[src/rtl/vga_frame_capture.sv]
// VGA stream receiver: recovers pixel coordinates from BLANK_n/VS, writes active
// pixels to a linear frame buffer and grades each frame's geometry.
module vga_frame_capture #(
    parameter int unsigned H_ACTIVE   = 640,
    parameter int unsigned V_ACTIVE   = 480,
    parameter int unsigned ADDR_W     = 19,
    parameter int unsigned SYNC_TMO_W = 20
) (
    input  logic              iVGA_CLK,
    input  logic              iRST_n,
    input  logic              iHS,
    input  logic              iVS,
    input  logic              iBLANK_n,
    input  logic [23:0]       iRGB,
    output logic              oWR_EN,
    output logic [ADDR_W-1:0] oWR_ADDR,
    output logic [23:0]       oWR_DATA,
    output logic [9:0]        oX,
    output logic [9:0]        oY,
    output logic              oFRAME_DONE,
    output logic              oFRAME_OK,
    output logic              oLOCKED,
    output logic [7:0]        oERR_CNT
);
    localparam int unsigned CRD_W = 10;
    localparam int unsigned PIX_W = 24;
    localparam int unsigned ERR_W = 8;
    localparam logic [CRD_W-1:0] CRD_MAX = '1;
    localparam logic [ERR_W-1:0] ERR_MAX = '1;
    localparam logic [CRD_W-1:0] H_LIM   = CRD_W'(H_ACTIVE);
    localparam logic [CRD_W-1:0] V_LIM   = CRD_W'(V_ACTIVE);

    typedef enum logic [1:0] {
        ST_HUNT        = 2'd0,
        ST_WAIT_ACTIVE = 2'd1,
        ST_CAPTURE     = 2'd2
    } state_t;

    state_t state_q, state_d;

    logic             hs_q, vs_q, den_q, vs_prev, den_prev;
    logic [PIX_W-1:0] rgb_q;
    logic             vs_fall, den_fall, sync_lost, frame_good;
    logic [SYNC_TMO_W:0] vs_hi_cnt;

    logic [CRD_W-1:0]  x_q, x_d, y_q, y_d;
    logic [ADDR_W-1:0] addr_q, addr_d;
    logic              line_err_q, line_err_d;

    logic              wr_en_d, done_d, ok_d, locked_d;
    logic [ADDR_W-1:0] wr_addr_d;
    logic [PIX_W-1:0]  wr_data_d;
    logic [CRD_W-1:0]  x_out_d, y_out_d;
    logic [ERR_W-1:0]  err_d;

    // HS is registered with the rest of the stream; geometry is derived from BLANK_n and VS.
    logic unused_hs;
    assign unused_hs = hs_q;

    // Input stage plus one-sample history for edge detection
    always_ff @(posedge iVGA_CLK or negedge iRST_n) begin
        if (!iRST_n) begin
            hs_q     <= 1'b0;
            vs_q     <= 1'b0;
            den_q    <= 1'b0;
            rgb_q    <= '0;
            vs_prev  <= 1'b0;
            den_prev <= 1'b0;
        end else begin
            hs_q     <= iHS;
            vs_q     <= iVS;
            den_q    <= iBLANK_n;
            rgb_q    <= iRGB;
            vs_prev  <= vs_q;
            den_prev <= den_q;
        end
    end

    assign vs_fall    = vs_prev & ~vs_q;
    assign den_fall   = den_prev & ~den_q;
    assign frame_good = (y_q == V_LIM) && !line_err_q;

    // Consecutive cycles with VS idle; top bit set means the frame period is exceeded
    always_ff @(posedge iVGA_CLK or negedge iRST_n) begin
        if (!iRST_n) begin
            vs_hi_cnt <= '0;
        end else if (!vs_q) begin
            vs_hi_cnt <= '0;
        end else if (!vs_hi_cnt[SYNC_TMO_W]) begin
            vs_hi_cnt <= vs_hi_cnt + (SYNC_TMO_W+1)'(1);
        end
    end

    assign sync_lost = vs_q && vs_hi_cnt[SYNC_TMO_W];

    always_ff @(posedge iVGA_CLK or negedge iRST_n) begin
        if (!iRST_n) state_q <= ST_HUNT;
        else         state_q <= state_d;
    end

    always_comb begin
        state_d = state_q;
        case (state_q)
            ST_HUNT:        if (vs_fall) state_d = ST_WAIT_ACTIVE;
            ST_WAIT_ACTIVE: if (!vs_fall && den_q) state_d = ST_CAPTURE;
            ST_CAPTURE: begin
                if (vs_fall)        state_d = ST_WAIT_ACTIVE;
                else if (sync_lost) state_d = ST_HUNT;
            end
            default:        state_d = ST_HUNT;
        endcase
    end

    // Coordinate tracking, write port and frame grading; frame end outranks a coincident pixel
    always_comb begin
        x_d        = x_q;
        y_d        = y_q;
        addr_d     = addr_q;
        line_err_d = line_err_q;
        wr_en_d    = 1'b0;
        wr_addr_d  = oWR_ADDR;
        wr_data_d  = oWR_DATA;
        x_out_d    = oX;
        y_out_d    = oY;
        done_d     = 1'b0;
        ok_d       = oFRAME_OK;
        locked_d   = oLOCKED;
        err_d      = oERR_CNT;

        if (state_q == ST_HUNT) begin
            if (vs_fall) begin
                x_d        = '0;
                y_d        = '0;
                addr_d     = '0;
                line_err_d = 1'b0;
            end
        end else if (vs_fall) begin
            done_d   = 1'b1;
            ok_d     = frame_good;
            locked_d = frame_good;
            if (!frame_good && oERR_CNT != ERR_MAX) err_d = oERR_CNT + ERR_W'(1);
            x_d        = '0;
            y_d        = '0;
            addr_d     = '0;
            line_err_d = 1'b0;
        end else if (state_q == ST_CAPTURE && sync_lost) begin
            locked_d = 1'b0;
        end else if (den_q) begin
            if (x_q < H_LIM && y_q < V_LIM) begin
                wr_en_d   = 1'b1;
                wr_addr_d = addr_q;
                wr_data_d = rgb_q;
                x_out_d   = x_q;
                y_out_d   = y_q;
                x_d       = x_q + CRD_W'(1);
                addr_d    = addr_q + ADDR_W'(1);
            end else begin
                line_err_d = 1'b1;
                if (x_q != CRD_MAX) x_d = x_q + CRD_W'(1);
            end
        end else if (den_fall && state_q == ST_CAPTURE) begin
            if (x_q != H_LIM) line_err_d = 1'b1;
            x_d = '0;
            if (y_q != CRD_MAX) y_d = y_q + CRD_W'(1);
        end
    end

    always_ff @(posedge iVGA_CLK or negedge iRST_n) begin
        if (!iRST_n) begin
            x_q         <= '0;
            y_q         <= '0;
            addr_q      <= '0;
            line_err_q  <= 1'b0;
            oWR_EN      <= 1'b0;
            oWR_ADDR    <= '0;
            oWR_DATA    <= '0;
            oX          <= '0;
            oY          <= '0;
            oFRAME_DONE <= 1'b0;
            oFRAME_OK   <= 1'b0;
            oLOCKED     <= 1'b0;
            oERR_CNT    <= '0;
        end else begin
            x_q         <= x_d;
            y_q         <= y_d;
            addr_q      <= addr_d;
            line_err_q  <= line_err_d;
            oWR_EN      <= wr_en_d;
            oWR_ADDR    <= wr_addr_d;
            oWR_DATA    <= wr_data_d;
            oX          <= x_out_d;
            oY          <= y_out_d;
            oFRAME_DONE <= done_d;
            oFRAME_OK   <= ok_d;
            oLOCKED     <= locked_d;
            oERR_CNT    <= err_d;
        end
    end

endmodule

[config.mk]
export PLATFORM = asap7
export DESIGN_NAME = vga_frame_capture
export DESIGN_NICKNAME = d
export VERILOG_FILES = /design/src/rtl/vga_frame_capture.sv
export SDC_FILE = /design/constraint.sdc
export NUM_CORES = 1
export LEC_CHECK = 0
export ABC_AREA = 0
export BUFFER_PORTS_ARGS = -buffer_cell BUFx2_ASAP7_75t_R
export CAP_MARGIN = 15
export CORE_MARGIN = 3
export CORE_UTILIZATION = 45
export CORNER = TC
export CTS_CLUSTER_DIAMETER = 40
export CTS_CLUSTER_SIZE = 24
export DETAILED_ROUTE_END_ITERATION = 8
export GPL_ROUTABILITY_DRIVEN = 0
export PLACE_DENSITY = 0.66
export SLEW_MARGIN = 30
export SYNTH_ARGS = -nofsm -noshare
export SYNTH_HDL_FRONTEND = slang
export SYNTH_SLANG_ARGS = --single-unit
[constraint.sdc]
# times in ps, capacitances in fF
create_clock -name iVGA_CLK -period 480 [get_ports iVGA_CLK]
set_input_delay 120 -clock iVGA_CLK [delete_from_list [all_inputs] [get_ports iVGA_CLK]]
set_output_delay 120 -clock iVGA_CLK [all_outputs]
set_load 5 [all_outputs]
==> summary.md <==
| Metric | Value |
|---|---|
| Num rows | `57` |
| R2r endpoint | `oY[2]` |
| Worst min path class | `in -> reg` |
| Period utilisation layout | `83.7%` |
| Die W | `21.7 um` |
| CTS sink cnt | `166` |
| Mean Syn Cell Area | `0.159 sq um` |
| Cts hold-fix bufs | `0` |
| DR WL/cell | `1.86 um` |
| Synthesis warning total | `1` |
| Worst-Skew Late Latency | `85 ps` |
| Least-Margin Pin Slew | `123 ps` |
| I/O Buffers | `102` |
| Total routed wirelength | `2000 um` |
| Total GRT Usage | `5.17%` |
| Slew HR | `61.5%` |
| Core ar. | `240 sq um` |
| CTS Buf Count | `17` |
| FFs w/ async S/R, synth | `100%` |
| CTS root buffer | `BUFx4` |
| DRT iter0 DRCs | `146` |
| Fillers | `1,272` |
| LEAKAGE | `85.0 nW` |
| Cell Pwr Density | `8960 nW/um^2` |
| Internal | `0.730 mW` |
| Data arrival, critical path | `467 ps` |
| Synth top area cells | `DFFASRHQNx1 57%, OA21x2 7.8%, NAND2x1 7.1%, INVx1 3.8%, OR3x1 2.7%` |
| Synth cell count leaders | `166 x DFFASRHQNx1, 97 x INVx1, 89 x NAND2x1` |
| Cells after Synth | `694` |
| Max Cap Viol | `0` |
| FF+latch area | `62.9 sq um` |
| Crit end category | `flip-flop` |
| IO Count | `104` |
| Final HPWL DP | `1480 um` |
| Net Sw Power | `0.454 mW` |
| Gate power share | `31.7%` |
| Mapped Area | `110 sq um` |
| Gr ovfl total | `0` |
| # setup viols final | `0` |
| Area of the multi-input gates | `39.2 sq um` |
| Ys flop type | `DFFASRHQNx1` |
| Worst R2R Setup Slack | `78 ps` |
| Total number of vias | `6,753` |
| Largest net degree at the start of global routing | `77` |
| Sequential Power Share | `38.4%` |
| Hold Fails Final Rpt | `0` |
| Crit path from | `state_q[1]` |
| Die height | `21.7 um` |
| Net Sw Frac | `38.3%` |
| Clock Power Share | `29.8%` |
| Via density per instance | `6.26` |
| Post-CTS setup buffers | `0` |
| # H-tree levels | `4` |
| Fraction of the yosys area taken by sequential cells | `57.0%` |
| Share of the synthesized area in the top cell type | `57.0%` |
| Setup CP Type | `reg -> reg` |
| Clk_skew | `6.16 ps` |
| First-pass detailed-route iteration total | `4` |
| P&R area growth vs syn | `19.7%` |
| Startpoint types | `flip-flop` |
| NumNets Final | `980` |
| First-pass GRT wire length | `3220 um` |
| WHS | `33.6 ps` |
| Share of cells above drive strength 1 | `28.8%` |
| Status | `completed` |
| Vias in the first global route | `6,275` |
| Die area | `469 sq um` |
| Synth unique cells | `34` |
| Peak Freq | `2490 MHz` |
| Synth Register Bits | `166` |
| Final ANT Viol Nets | `0` |
| WL M3 | `935 um` |
| WL M2 | `839 um` |
| CP required | `545 ps` |
| Worst VDD drop | `2.94 mV` |
| Unrepaired setup endpoints after global routing | `false` |
| Clk pin slew, worst setup/hold paths | `20 ps` |
| Initial Utilization | `46.0%` |
| Fin. max-slew vios | `0` |
| Reg-to-reg startpoint | `state_q[1]` |
| CP endpoint | `oY[2]` |
| Critical Path Fanout Max | `76` |
| Drt drc | `0` |
| Yosys top cell by area | `DFFASRHQNx1` |
| Ant diodes | `0` |
| Most common cell in the netlist | `DFFASRHQNx1` |
| Setup_tns | `0 ps` |
| M4 Wirelength | `177 um` |
| Max clock buf depth | `2` |
| TritonCTS clock tree | `done` |
| Cts repair resizes | `0` |
| Fin crit period | `402 ps` |
| Reg2Reg Depth | `7` |
-- worst min-delay path by stage --
stage / cells after the start / end / from / slack (ps)
after global routing: 1 / rgb_q[14] / iRGB[14] / 28
after detailed placement: 1 / oERR_CNT[5] / oERR_CNT[5] / 65
after global placement: 1 / addr_q[15] / addr_q[15] / 64
after CTS: 1 / rgb_q[14] / iRGB[14] / 32
final: 1 / rgb_q[14] / iRGB[14] / 34
after floorplan: 1 / addr_q[17] / addr_q[17] / 61
-- sequential cells by signal (all words and copies together), names as in the netlist, 2 cells and up --
signal     flops
rgb_q         24
x_q           10
oY            10
oERR_CNT       8
oWR_ADDR      19
vs_hi_cnt     21
y_q           10
state_q        2
oX            10
oWR_DATA      24
addr_q        19
-- power groups by stage --
stage | sequential (mW) | clock, mW | combinational [mW]
6_report | 0.455 | 0.353 | 0.376
3_5_place_dp | 0.464 | 0 | 0.382
3_3_place_gp | 0.463 | 0 | 0.380
2_1_floorplan | 0.447 | 0 | 0.306
4_1_cts | 0.456 | 0.359 | 0.383
5_1_grt | 0.459 | 0.372 | 0.398
-- area by class of cell --
| cell class | instances | share of cell area (%) |
|---|---|---|
| Clock inverter | 14 | 2.12 |
| Sequential cell | 166 | 47.6 |
| Tap cell | 114 | 2.52 |
| Inverter | 98 | 3.28 |
| Tie cell | 166 | 5.49 |
| Clock buffer | 18 | 2.70 |
| Multi-Input combinational cell | 391 | 29.7 |
| Timing Repair Buffer | 111 | 6.60 |
-- per-layer routing --
layer  part of all wire, %  GRT usage, %  up-vias
M1                       -             -     2601
M2                      42          12.0     3825
M3                      47          9.72      260
M4                     8.8          2.31       67
M5                     2.5          1.31        0
M6                       0             0        0
M7                       0             0        -
-- cells by family (layout without fill, tap and decap cells) --
| logic type | Yosys count | count (layout) | share of synthesized area [%] |
|---|---|---|---|
| and+or+nand+nor | 230 | 230 | 19.0 |
| DFF | 166 | 166 | 57.0 |
| AOI/OAI and AO/OA | 148 | 148 | 14.7 |
| buffers and inverters | 136 | 241 | 7.42 |
| xor gates and xnor gates | 13 | 13 | 1.89 |
| other | 1 | 166 | 0.0396 |
-- placed cells by master, fill, tap and decap left out, types with 6 or more instances in the layout --
master and count:
NOR2x1 18, OR3x1 34, OR2x2 12, OAI22x1 13
TIEHIx1 166, OA21x2 84, DFFASRHQNx1 166, AO21x1 13
OAI21x1 20, AND3x1 27, XOR2x2 9, OR4x1 14
AND2x2 18, INVx1 97, BUFx2 101, AND4x1 6
NAND2x1 89, BUFx10 18, AOI21x1 9
-- critical path, stage by stage (launching register included) --
cell and delay, ps:
DFFASRHQNx1 89, AND2x4 38, AO21x1 47, OR2x2 49, OR3x1 43, INVx4 12, BUFx10 33, OA21x2 40
-- metrics by stage --
step	setup slack, ps	utilization [%]	total power, mW	std cells	area [sq um]
floorplan	141	-	0.753	859	118
global placement	84.8	52.2	0.843	1045	125
detailed placement	85.7	52.2	0.846	1045	125
CTS	79.9	54.9	1.20	1077	132
global route	60.6	55.0	1.23	1078	132
finish	78.1	55.0	1.18	1078	132
No activity file was read; power rests on OpenSTA's default activity.
